<file path="src/rtl/prefix_logic_pipe_pkg.sv">
// Shared definitions for the prefix logic pipeline: op encodings and the
// single-bit combine step used by the prefix chain.
package prefix_logic_pipe_pkg;

  localparam logic [1:0] OP_AND  = 2'b00;
  localparam logic [1:0] OP_OR   = 2'b01;
  localparam logic [1:0] OP_XOR  = 2'b10;
  localparam logic [1:0] OP_NAND = 2'b11;

  // NAND runs the AND chain; the inversion is applied to the finished prefix.
  function automatic logic combine(input logic [1:0] op, input logic acc, input logic b);
    logic r;
    case (op)
      OP_OR:   r = acc | b;
      OP_XOR:  r = acc ^ b;
      default: r = acc & b;
    endcase
    return r;
  endfunction

endpackage

</file>
<file path="src/rtl/prefix_logic_comb.sv">
// Purely combinational prefix reduction: prefix[k] = data[0] op ... op data[k+1].
module prefix_logic_comb
  import prefix_logic_pipe_pkg::*;
#(
  parameter int WIDTH = 3
) (
  input  logic [WIDTH-1:0] data,
  input  logic [1:0]       op,
  output logic [WIDTH-2:0] prefix
);

  logic [WIDTH-2:0] chain;

  always_comb begin
    logic acc;
    chain = '0;
    acc   = data[0];
    for (int k = 0; k < WIDTH - 1; k++) begin
      acc      = combine(op, acc, data[k+1]);
      chain[k] = acc;
    end
    prefix = (op == OP_NAND) ? ~chain : chain;
  end

endmodule

</file>
<file path="src/rtl/prefix_logic_pipe.sv">
// Prefix logic reduction feeding a DEPTH-stage valid/ready pipeline with
// back-pressure and a saturating count of completed output handshakes.
module prefix_logic_pipe
  import prefix_logic_pipe_pkg::*;
#(
  parameter int WIDTH = 3,
  parameter int DEPTH = 2,
  parameter int CNT_W = 8
) (
  input  logic             clk,
  input  logic             reset_n,
  input  logic             in_valid,
  output logic             in_ready,
  input  logic [WIDTH-1:0] in_data,
  input  logic [1:0]       in_op,
  output logic             out_valid,
  input  logic             out_ready,
  output logic [WIDTH-2:0] out_prefix,
  output logic             out_all,
  output logic [CNT_W-1:0] txn_cnt,
  output logic             busy
);

  // Handshake: a beat moves across any boundary on a clk edge where the
  // sender's valid and the receiver's ready are both high; a sender holds
  // its beat stable until that edge.

  logic [WIDTH-2:0] in_prefix;
  logic [DEPTH-1:0] stg_valid;

  prefix_logic_comb #(.WIDTH(WIDTH)) u_comb (
    .data   (in_data),
    .op     (in_op),
    .prefix (in_prefix)
  );

  for (genvar i = 0; i < DEPTH; i++) begin : stg
    logic             valid_d, valid_q;
    logic [WIDTH-2:0] prefix_d, prefix_q;
    logic             src_valid, next_load, load;
    logic [WIDTH-2:0] src_prefix;

    if (i == 0) begin : g_src
      assign src_valid  = in_valid;
      assign src_prefix = in_prefix;
    end else begin : g_src
      assign src_valid  = stg[i-1].valid_q;
      assign src_prefix = stg[i-1].prefix_q;
    end

    if (i == DEPTH - 1) begin : g_nxt
      assign next_load = out_ready;
    end else begin : g_nxt
      assign next_load = stg[i+1].load;
    end

    // A stage reloads when it is empty or its current beat moves on.
    assign load = ~valid_q | next_load;

    always_comb begin
      valid_d  = valid_q;
      prefix_d = prefix_q;
      if (load) begin
        valid_d = src_valid;
        if (src_valid) prefix_d = src_prefix;
      end
    end

    always_ff @(posedge clk) begin
      if (!reset_n) begin
        valid_q  <= 1'b0;
        prefix_q <= '0;
      end else begin
        valid_q  <= valid_d;
        prefix_q <= prefix_d;
      end
    end

    assign stg_valid[i] = valid_q;
  end

  assign in_ready   = stg[0].load;
  assign out_valid  = stg[DEPTH-1].valid_q;
  assign out_prefix = stg[DEPTH-1].prefix_q;
  assign out_all    = out_prefix[WIDTH-2];
  assign busy       = |stg_valid;

  logic [CNT_W-1:0] txn_cnt_d, txn_cnt_q;

  always_comb begin
    txn_cnt_d = txn_cnt_q;
    if (out_valid && out_ready && (txn_cnt_q != {CNT_W{1'b1}}))
      txn_cnt_d = txn_cnt_q + CNT_W'(1);
  end

  always_ff @(posedge clk) begin
    if (!reset_n) txn_cnt_q <= '0;
    else          txn_cnt_q <= txn_cnt_d;
  end

  assign txn_cnt = txn_cnt_q;

endmodule

</file>
<file path="config.mk">
export PLATFORM = asap7
export DESIGN_NAME = prefix_logic_pipe
export DESIGN_NICKNAME = d
export VERILOG_FILES = /design/src/rtl/prefix_logic_pipe_pkg.sv /design/src/rtl/prefix_logic_comb.sv /design/src/rtl/prefix_logic_pipe.sv
export SDC_FILE = /design/constraint.sdc
export NUM_CORES = 1
export LEC_CHECK = 0
export BUFFER_PORTS_ARGS = -buffer_cell BUFx2_ASAP7_75t_R
export CAP_MARGIN = 20
export CORE_MARGIN = 1
export CORE_UTILIZATION = 29
export CORNER = TC
export CTS_BUF_LIST = BUFx8_ASAP7_75t_R BUFx16f_ASAP7_75t_R
export DETAILED_ROUTE_END_ITERATION = 6
export GPL_TIMING_DRIVEN = 0
export HOLD_SLACK_MARGIN = 5.0
export PLACE_DENSITY = 0.59
export SETUP_SLACK_MARGIN = 2.0
export SKIP_LAST_GASP = 1
export SLEW_MARGIN = 20
export SYNTH_ARGS = -nofsm -noshare
export SYNTH_HDL_FRONTEND = slang
export SYNTH_SLANG_ARGS = --single-unit
</file>
<file path="constraint.sdc">
# times in ps, capacitances in fF
create_clock -name clk -period 290 [get_ports clk]
set_input_delay 58 -clock clk [delete_from_list [all_inputs] [get_ports clk]]
set_output_delay 58 -clock clk [all_outputs]
set_load 10 [all_outputs]
</file>
==> results of run 1 <==
==> sequential cells by signal (all words and copies together), names as in the netlist <==
name / cells
stg.valid_q: 1
txn_cnt: 8
out_valid: 1
stg.prefix_q: 2
out_prefix: 2
==> routing by layer <==
layer	up-vias	global-route usage, %
M1	355	-
M2	430	8.20
M3	28	6.80
M4	12	2.45
M5	0	2.05
M6	0	0
M7	-	0
==> power groups by stage <==
stage | clock network [W] | logic (W) | registers [W]
6_report | 0.0000668 | 0.0000239 | 0.0000616
3_5_place_dp | 0 | 0.0000240 | 0.0000632
2_1_floorplan | 0 | 0.0000176 | 0.0000630
5_1_grt | 0.0000695 | 0.0000249 | 0.0000617
3_3_place_gp | 0 | 0.0000239 | 0.0000631
4_1_cts | 0.0000675 | 0.0000241 | 0.0000616
==> logic make-up after synthesis <==
| family | count (synthesis) |
|---|---|
| and+or+nand+nor | 29 |
| buffers and inverters | 23 |
| AOI/OAI and AO/OA | 22 |
| DFF | 14 |
| xor gates and xnor gates | 2 |
==> per-stage QoR <==
stage	utilization (%)	instances	hold WS [ps]
after floorplan	-	90	54.1
after global placement	38.0	156	56.9
after detailed placement	38.0	156	56.9
after CTS	40.0	160	41.8
after global routing	40.0	160	41.9
final	40.0	160	41.5
==> worst max path at each step <==
stage,end,from
final,in_ready,out_valid$_SDFFE_PN0P_
after global routing,in_ready,out_valid$_SDFFE_PN0P_
after CTS,in_ready,out_valid$_SDFFE_PN0P_
after detailed placement,txn_cnt[3]$_SDFFE_PN0P_,txn_cnt[0]$_SDFFE_PN0P_
after global placement,txn_cnt[3]$_SDFFE_PN0P_,txn_cnt[0]$_SDFFE_PN0P_
after floorplan,txn_cnt[5]$_SDFFE_PN0P_,out_valid$_SDFFE_PN0P_
==> synth_stat cells (3+ instances only) <==
master / n
NOR2x1: 4
BUFx2: 3
AND3x1: 4
INVx1: 19
AO21x1: 6
OA21x2: 3
NAND2x1: 8
OR4x2: 3
DFFHQNx1: 14
OR3x1: 5
OA211x2: 8
==> cells in the final DEF, fill, tap and decap left out <==
| cell | count |
|---|---|
| INVx1 | 19 |
| BUFx8 | 4 |
| OR3x1 | 5 |
| OA21x2 | 3 |
| NOR2x1 | 4 |
| BUFx6f | 1 |
| OR4x2 | 3 |
| AO21x1 | 6 |
| OR4x1 | 2 |
| AND3x1 | 4 |
| AND5x1 | 2 |
| AO32x1 | 1 |
| OAI21x1 | 2 |
| AND2x2 | 1 |
| AOI21x1 | 2 |
| BUFx2 | 25 |
| OA211x2 | 8 |
| NAND2x1 | 8 |
| XNOR2x2 | 2 |
| DFFHQNx1 | 14 |
==> worst max-delay path: stages (launching register included) <==
cell and delay, ps:
DFFHQNx1 68, OR3x1 36, BUFx2 24, BUFx2 37
==> cell type report <==
type / count / share of cell area (%)
inverter: 19 / 5.83
tap: 44 / 9.01
buffer: 4 / 2.56
timing repair buffer: 22 / 11.3
multi-input combinational: 53 / 37.8
sequential: 14 / 28.7
clock buffer: 4 / 4.91
==> flow_metrics.tcl, run 1 <==
set metrics [dict create \
    rrSetupSlack_ps 47 \
    clk_pin_slew_ps 13 \
    postSynth.asyncResetShare_pct 0 \
    finalSetupTns_ps 0 \
    holdPathEnd "stg[0].valid_q$_SDFFE_PN0P_" \
    worst-setup-path-type "reg2out" \
    post-route-drc-count 0 \
    period_minus_slack_ps 268 \
    synth-seq-cells 14 \
    hp-class "in2reg" \
    portBuffers 22 \
    cts_max_level 1 \
    synth_top_area_share_pct 38.3 \
    avgSynthCellArea_um2 0.118 \
    p_leak_nw 12.5 \
    ctsHoldBuffers 0 \
    synthTopCellsByArea "DFFHQNx1, OA211x2, INVx1" \
    maxSlewHeadroom_pct 84.0 \
    numClockSinks 14 \
    crit_path_max_fanout 5 \
    yosys.area_share.xor_xnor_pct 3.01 \
    swShare_pct 23.7 \
    die_w_um 8.06 \
    placed_area_um2 13.5 \
    synth_warnings 1 \
    r2r_start "txn_cnt[0]$_SDFFE_PN0P_" \
    core_area_um2 35.6 \
    postSynthCellCount 90 \
    wl_per_cell_um 1.21 \
    insertion_delay_ps 44 \
    cp-start-kind "register" \
    finalNetCount 126 \
    synth_simple_gate_area_share_pct 25.4 \
    end_kind "output pin" \
    synth_cell_type_count 19 \
    wl_um 194 \
    drv_cap 0 \
    yosysSeqAreaShare_pct 38.3 \
    cts_root_buf "BUFx8" \
    holdPathStages 2 \
    required_ps 232 \
    ctsResizeCount 0 \
    yosys.area.top_type "DFFHQNx1" \
    ir_worst_vdd_uv 2590 \
    finalPower_w 0.000152 \
    grt_setup_unrepaired "no" \
    firstDrtPassIters 4 \
    final_cell_area_um2 14.2 \
    highest_layer "M5" \
    layout-drive-gt1-share_pct 40.5 \
    area.growth.synth_to_final_pct 33.7 \
    hold_violations 0 \
    synth_adder_area_share_pct 0 \
    dp_slack_ps 44.7 \
    gp_congestion 0.479 \
    cts_buffers 3 \
    grt_pass1_vias 790 \
    syn_area_um2 10.7 \
    die_h_um 8.06 \
    setup_viol 0 \
    rows 22 \
    dpl.hpwl_um 155 \
    grt.total_usage_pct 3.93 \
    postCtsSetupRepairBufs 0 \
    drt_iter0_drc 19 \
    wl_m3_um 86 \
    design.portCount 23 \
    holdCritStartpoint "in_valid" \
    antenna_cells 0 \
    period_share_pct 92.5 \
    syn_nets 99 \
    p_clk_share_pct 43.9 \
    fmax_mhz 3730 \
    synth_comb_area_leader "simple AND/OR/NAND/NOR gates" \
    cts_tree "done" \
    grt_pass1_wl_um 327 \
    fin_skew_ps 1.33 \
    overflow 0 \
    grt_max_degree 11 \
    worstRegToRegCells 5 \
    arrival_ps 210 \
    wl_m4_um 18 \
    finalWorstSetupSlack_ps 21.6 \
    maxSlewViolCount 0 \
    multiInputGateArea_um2 5.38 \
    start_util_pct 29.9 \
    regArea_um2 4.08 \
    switchingPower_w 0.0000361 \
    dr_total_vias 825 \
    power.internal_w 0.000116 \
    synth_flop_cell "DFFHQNx1" \
    p_seq_share_pct 40.4 \
    synth-compound-area-share_pct 22.0 \
    vias_per_cell 5.16 \
    fillers 190 \
    worst_pin_slew_ps 51.2 \
    clock_path_buffers 2 \
    die-area_um2 65.0 \
    status "finished, final reports clean" \
    ant_nets 0 \
    wl_m2_um 81 \
    p_comb_share_pct 15.7 \
    r2r-end "txn_cnt[3]$_SDFFE_PN0P_" \
    power_density_nw_per_um2 10700 \
]
Note: power is estimated with default switching activity, not from simulation.
==> run 2, diff against run 1 <==
- ABC_AREA: unset -> 1
- PLACE_DENSITY: 0.59 -> 0.58
==> run 2 against run 1 <==
  * Maximum frequency grew 0.45%
  * Cell count rose by 6.9%
  * Largest power group is now registers
  * Worst hold slack better by 0.74 ps
  * Cell area is 9.0% higher
  * Critical path type unchanged
  * Synthesized cell count grew 12%
  * Largest cell class unchanged
  * Clock power is 19% lower
  * Via count up 0.61%
==> flow_metrics.tcl, run 2 <==
set metrics [dict create \
    gp_congestion 0.480 \
    area.growth.synth_to_final_pct 28.0 \
    postSynthCellCount 101 \
    finalSetupTns_ps 0 \
    yosysSeqAreaShare_pct 33.7 \
    syn_nets 110 \
    clk_pin_slew_ps 12 \
    grt_pass1_wl_um 347 \
    synth_cell_type_count 23 \
    ctsResizeCount 0 \
    start_util_pct 30.4 \
    hold_violations 0 \
    finalWorstSetupSlack_ps 22.8 \
    synth_most_common_cell "INVx1" \
    final_common_cell "BUFx2" \
    path_delay_family "flip-flops" \
    ant_nets 0 \
    status "finished, final reports clean" \
    avgSynthCellArea_um2 0.120 \
    maxSlewViolCount 0 \
    crit_path_top_delay_cell "DFFHQNx1" \
    hp-class "in2reg" \
    worst-setup-path-type "reg2out" \
    power_density_nw_per_um2 9450 \
    setup_viol 0 \
    die_h_um 8.47 \
    path_cells "NOR2x1 > AND2x2 > INVx2 > BUFx2" \
    grt_pass1_vias 858 \
    period_minus_slack_ps 267 \
    finalNetCount 136 \
    synthTopCellsByArea "DFFHQNx1, AOI21x1, NOR2x1" \
    syn_area_um2 12.1 \
    final_cell_mix "BUFx2, INVx1, AOI21x1, DFFHQNx1, NOR2x1" \
    dr_total_vias 830 \
    cts_root_buf "BUFx8" \
    overflow 0 \
    fin_skew_ps 1.42 \
    arrival_ps 209 \
    grt.total_usage_pct 3.94 \
    maxSlewHeadroom_pct 65.2 \
    cts_max_level 1 \
    synth-seq-cells 14 \
    rows 23 \
    cts_buffers 3 \
    p_seq_share_pct 42.6 \
    holdWs_ps 42.2 \
    synthTopCellsByCount "INVx1, AOI21x1, DFFHQNx1, NOR2x1, NAND2x1" \
    finalPower_w 0.000147 \
    clock_path_buffers 2 \
    wl_um 195 \
    largest_reg_flops 8 \
    numClockSinks 14 \
    cts_tree "done" \
    synth_top_area_share_pct 33.7 \
    portBuffers 21 \
    ir_worst_vdd_uv 2190 \
    antenna_cells 0 \
    critPathMaxStageDelay_ps 70 \
    grt_max_degree 11 \
    core_area_um2 39.9 \
    insertion_delay_ps 43 \
    end_kind "output pin" \
    worst_pin_slew_ps 111 \
    yosys.area.top_type "DFFHQNx1" \
    period_share_pct 92.1 \
    synth_warnings 1 \
    wl_per_cell_um 1.14 \
    regArea_um2 4.08 \
    path_buf_inv 2 \
    die-area_um2 71.7 \
    postSynth.asyncResetShare_pct 0 \
    postCtsSetupRepairBufs 0 \
    ctsHoldBuffers 0 \
    synth_flop_cell "DFFHQNx1" \
    fillers 202 \
    layout-drive-gt1-share_pct 39.2 \
    dpl.hpwl_um 168 \
    die_w_um 8.47 \
    cp-start-kind "register" \
    drv_cap 0 \
    dp_slack_ps 43.4 \
    firstDrtPassIters 3 \
    switchingPower_w 0.0000404 \
    crit_path_max_fanout 4 \
    post-route-drc-count 0 \
    required_ps 232 \
    p_leak_nw 12.9 \
    vias_per_cell 4.85 \
    design.portCount 23 \
    fmax_mhz 3740 \
    p_clk_share_pct 36.7 \
    p_comb_share_pct 20.7 \
    multiInputGateArea_um2 6.88 \
    power.internal_w 0.000106 \
    drt_iter0_drc 12 \
    swShare_pct 27.6 \
    grt_setup_unrepaired "no" \
]
## run 2: changes by cell type in the layout (fill, tap and decap cells not counted), moves of 4 or more
| cell | change |
|---|---|
| AOI21x1 | +12 |
| INVx1 | -4 |
| INVx2 | +5 |
| NOR2x1 | +8 |
| OA211x2 | -5 |
| OR3x1 | -4 |
## run 2: layout make-up
cell class / count / share of cell area [%]
Sequential cell: 14 / 26.3
Buffer: 2 / 0.939
Timing Repair Buffer: 21 / 9.86
Multi-Input combinational cell: 64 / 44.3
Inverter: 21 / 6.57
Clock buffer: 3 / 3.38
Tap cell: 46 / 8.64
## run 2: logic make-up (layout without fill, tap and decap cells)
| kind of cell | count (synthesis) | count (layout) | synth area share (%) |
|---|---|---|---|
| flops | 14 | 14 | 33.7 |
| xor+xnor | 3 | 3 | 4.09 |
| simple gates | 30 | 30 | 23.7 |
| buf+inv | 23 | 47 | 9.62 |
| compound gates | 31 | 31 | 29.0 |
## run 2: through the flow
stage	cells	cell area, um2	utilization, %
final	171	15.5	38.9
after detailed placement	168	15.0	37.6
after global placement	168	15.0	37.6
after CTS	171	15.5	38.9
after global routing	171	15.5	38.9
after floorplan	101	12.1	-
## run 2: power by group through the flow
stage               Combinational, W  Sequential, W  Clock (W)
finish                     0.0000304      0.0000625  0.0000538
floorplan                  0.0000244      0.0000638          0
detailed placement         0.0000306      0.0000641          0
global route               0.0000318      0.0000627  0.0000564
global placement           0.0000302      0.0000640          0
CTS                        0.0000307      0.0000626  0.0000548
## run 2: per-layer routing
metal / part of all wire, % / global-route usage, % / wire (um)
M4: 9.7 / 1.86 / 19
M2: 40 / 8.15 / 78
M7: 0 / 0 / 0
M5: 4.6 / 2.58 / 9
M3: 45 / 6.99 / 88
M6: 0 / 0 / 0
## run 2: final timing paths
check | from | to | slack, ps | cells past startpoint
setup / recovery | out_valid$_SDFFE_PN0P_ | in_ready | 23 | 4
hold / removal | in_valid | stg[0].valid_q$_SDFFE_PN0P_ | 42 | 2
setup reg to reg | txn_cnt[0]$_SDFFE_PN0P_ | txn_cnt[0]$_SDFFE_PN0P_ | 42 | 5
hold reg to reg | txn_cnt[7]$_SDFFE_PN0P_ | txn_cnt[7]$_SDFFE_PN0P_ | 55 | 1
==> run 3, diff against run 2 <==
- MAX_ROUTING_LAYER: unset -> M5
==> run 3 against run 2 <==
  * Cell count did not move
  * Die area unchanged
  * Sequential power barely moved
  * Critical path depth stayed put
  * Maximum frequency about the same
  * Largest power group unchanged
==> flow_metrics.tcl, run 3 (synthesis gave the netlist of run 2 again) <==
set metrics [dict create \
    wl_per_cell_um 1.14 \
    worst_pin_slew_ps 110 \
    clock_path_buffers 2 \
    instances_no_fill 171 \
    cts_buffers 3 \
    firstDrtPassIters 3 \
    p_leak_nw 12.9 \
    numClockSinks 14 \
    setup.worst_path.start "out_valid$_SDFFE_PN0P_" \
    core_area_um2 39.9 \
    fin_util_pct 38.9 \
    wl_um 195 \
    dp_cells 168 \
    largest_reg_flops 8 \
    portBuffers 21 \
    cts_root_buf "BUFx8" \
    worstSetupEndpoint "in_ready" \
    holdWs_ps 42.2 \
    p_clk_share_pct 36.6 \
    highest_layer "M5" \
    r2r_start "txn_cnt[0]$_SDFFE_PN0P_" \
    power_density_nw_per_um2 9440 \
    dpl.hpwl_um 168 \
    layout-drive-gt1-share_pct 39.2 \
    arrival_ps 209 \
    vias_per_cell 4.82 \
    finalSetupTns_ps 0 \
    start_util_pct 30.4 \
    die_h_um 8.47 \
    gp_congestion 0.528 \
    final_cell_mix "BUFx2, INVx1, AOI21x1, DFFHQNx1, NOR2x1" \
    swShare_pct 27.5 \
    maxSlewViolCount 0 \
    setup_viol 0 \
    worstRegToRegCells 5 \
    drt_iter0_drc 13 \
    rows 23 \
    cp-start-kind "register" \
    period_share_pct 92.1 \
    dp_slack_ps 43.3 \
    overflow 0 \
    insertion_delay_ps 43 \
    ctsResizeCount 0 \
    grt_max_degree 11 \
    critPathMaxStageDelay_ps 70 \
    power.internal_w 0.000106 \
    maxSlewHeadroom_pct 65.5 \
    ctsHoldBuffers 0 \
    crit_path_max_fanout 4 \
    postCtsSetupRepairBufs 0 \
    finalNetCount 136 \
    rrSetupSlack_ps 43 \
    grt_setup_unrepaired "no" \
    wl_m2_um 79 \
    wl_m3_um 89 \
    path_cells "NOR2x1 > AND2x2 > INVx2 > BUFx2" \
    ir_worst_vdd_uv 2180 \
    drv_cap 0 \
    final_common_cell "BUFx2" \
    p_seq_share_pct 42.7 \
    crit_path_top_delay_cell "DFFHQNx1" \
    design.portCount 23 \
    area.growth.synth_to_final_pct 28.0 \
    die-area_um2 71.7 \
    p_comb_share_pct 20.7 \
    wl_m4_um 17 \
    hold_violations 0 \
    grt_pass1_vias 856 \
    ant_nets 0 \
    grt_pass1_wl_um 349 \
    required_ps 232 \
    post-route-drc-count 0 \
    end_kind "output pin" \
    fmax_mhz 3740 \
    dr_total_vias 824 \
    status "finished, final reports clean" \
    finalWorstSetupSlack_ps 22.8 \
    cts_tree "done" \
    worst-setup-path-type "reg2out" \
    clk_pin_slew_ps 12 \
    hp-class "in2reg" \
    die_w_um 8.47 \
    period_minus_slack_ps 267 \
    antenna_cells 0 \
    switchingPower_w 0.0000403 \
    cts_max_level 1 \
    grt.total_usage_pct 5.17 \
    r2r-end "txn_cnt[0]$_SDFFE_PN0P_" \
    fin_skew_ps 1.38 \
]
==> run 3: cell counts in the layout (fill, tap and decap cells not counted) <==
Identical to the previous run, type by type.
==> run 3: through the flow <==
step                      total power (W)  area [um2]
after global routing             0.000151        15.5
final                            0.000147        15.5
after CTS                        0.000148        15.5
after detailed placement        0.0000947        15.0
after global placement          0.0000942        15.0
after floorplan                 0.0000883        12.1
==> run 3: per-layer routing <==
layer  global-route usage [%]  vias to the layer above
M2                       8.36                      420
M6                          -                        0
M4                       1.68                       11
M1                          -                      366
M5                       2.52                        0
M3                       7.04                       27
M7                          -                        -
==> run 3: worst min path at each step <==
stage                            start                          end  slack (ps)  depth (start not counted)
2_1_floorplan  txn_cnt[7]$_SDFFE_PN0P_      txn_cnt[7]$_SDFFE_PN0P_          52                          1
3_3_place_gp   txn_cnt[7]$_SDFFE_PN0P_      txn_cnt[7]$_SDFFE_PN0P_          54                          1
3_5_place_dp   txn_cnt[7]$_SDFFE_PN0P_      txn_cnt[7]$_SDFFE_PN0P_          54                          1
4_1_cts                       in_valid  stg[0].valid_q$_SDFFE_PN0P_          42                          2
5_1_grt                       in_valid  stg[0].valid_q$_SDFFE_PN0P_          42                          2
6_report                      in_valid  stg[0].valid_q$_SDFFE_PN0P_          42                          2
==> run 3: worst max-delay path: cells and delay by family, from the launching register on <==
| family | cells | cell delay, ps |
|---|---|---|
| buffers and inverters | 2 | 46 |
| DFF | 1 | 70 |
| and+or+nand+nor | 2 | 50 |
==> run 3: power by group through the flow <==
stage	Sequential (W)	Clock [W]	Combinational (W)
2_1_floorplan	0.0000638	0	0.0000244
3_3_place_gp	0.0000640	0	0.0000302
3_5_place_dp	0.0000641	0	0.0000306
4_1_cts	0.0000626	0.0000548	0.0000307
5_1_grt	0.0000627	0.0000564	0.0000318
6_report	0.0000625	0.0000537	0.0000304
==> run 3: final cells by class <==
cell class / instances / area [um2]
plain buffers: 2 / 0.146
clock buffers: 3 / 0.525
flip-flops and latches: 14 / 4.08
well taps: 46 / 1.34
inverters: 21 / 1.02
multi-input cells: 64 / 6.88
repair buffers: 21 / 1.53
fillers: 202 / 24.4
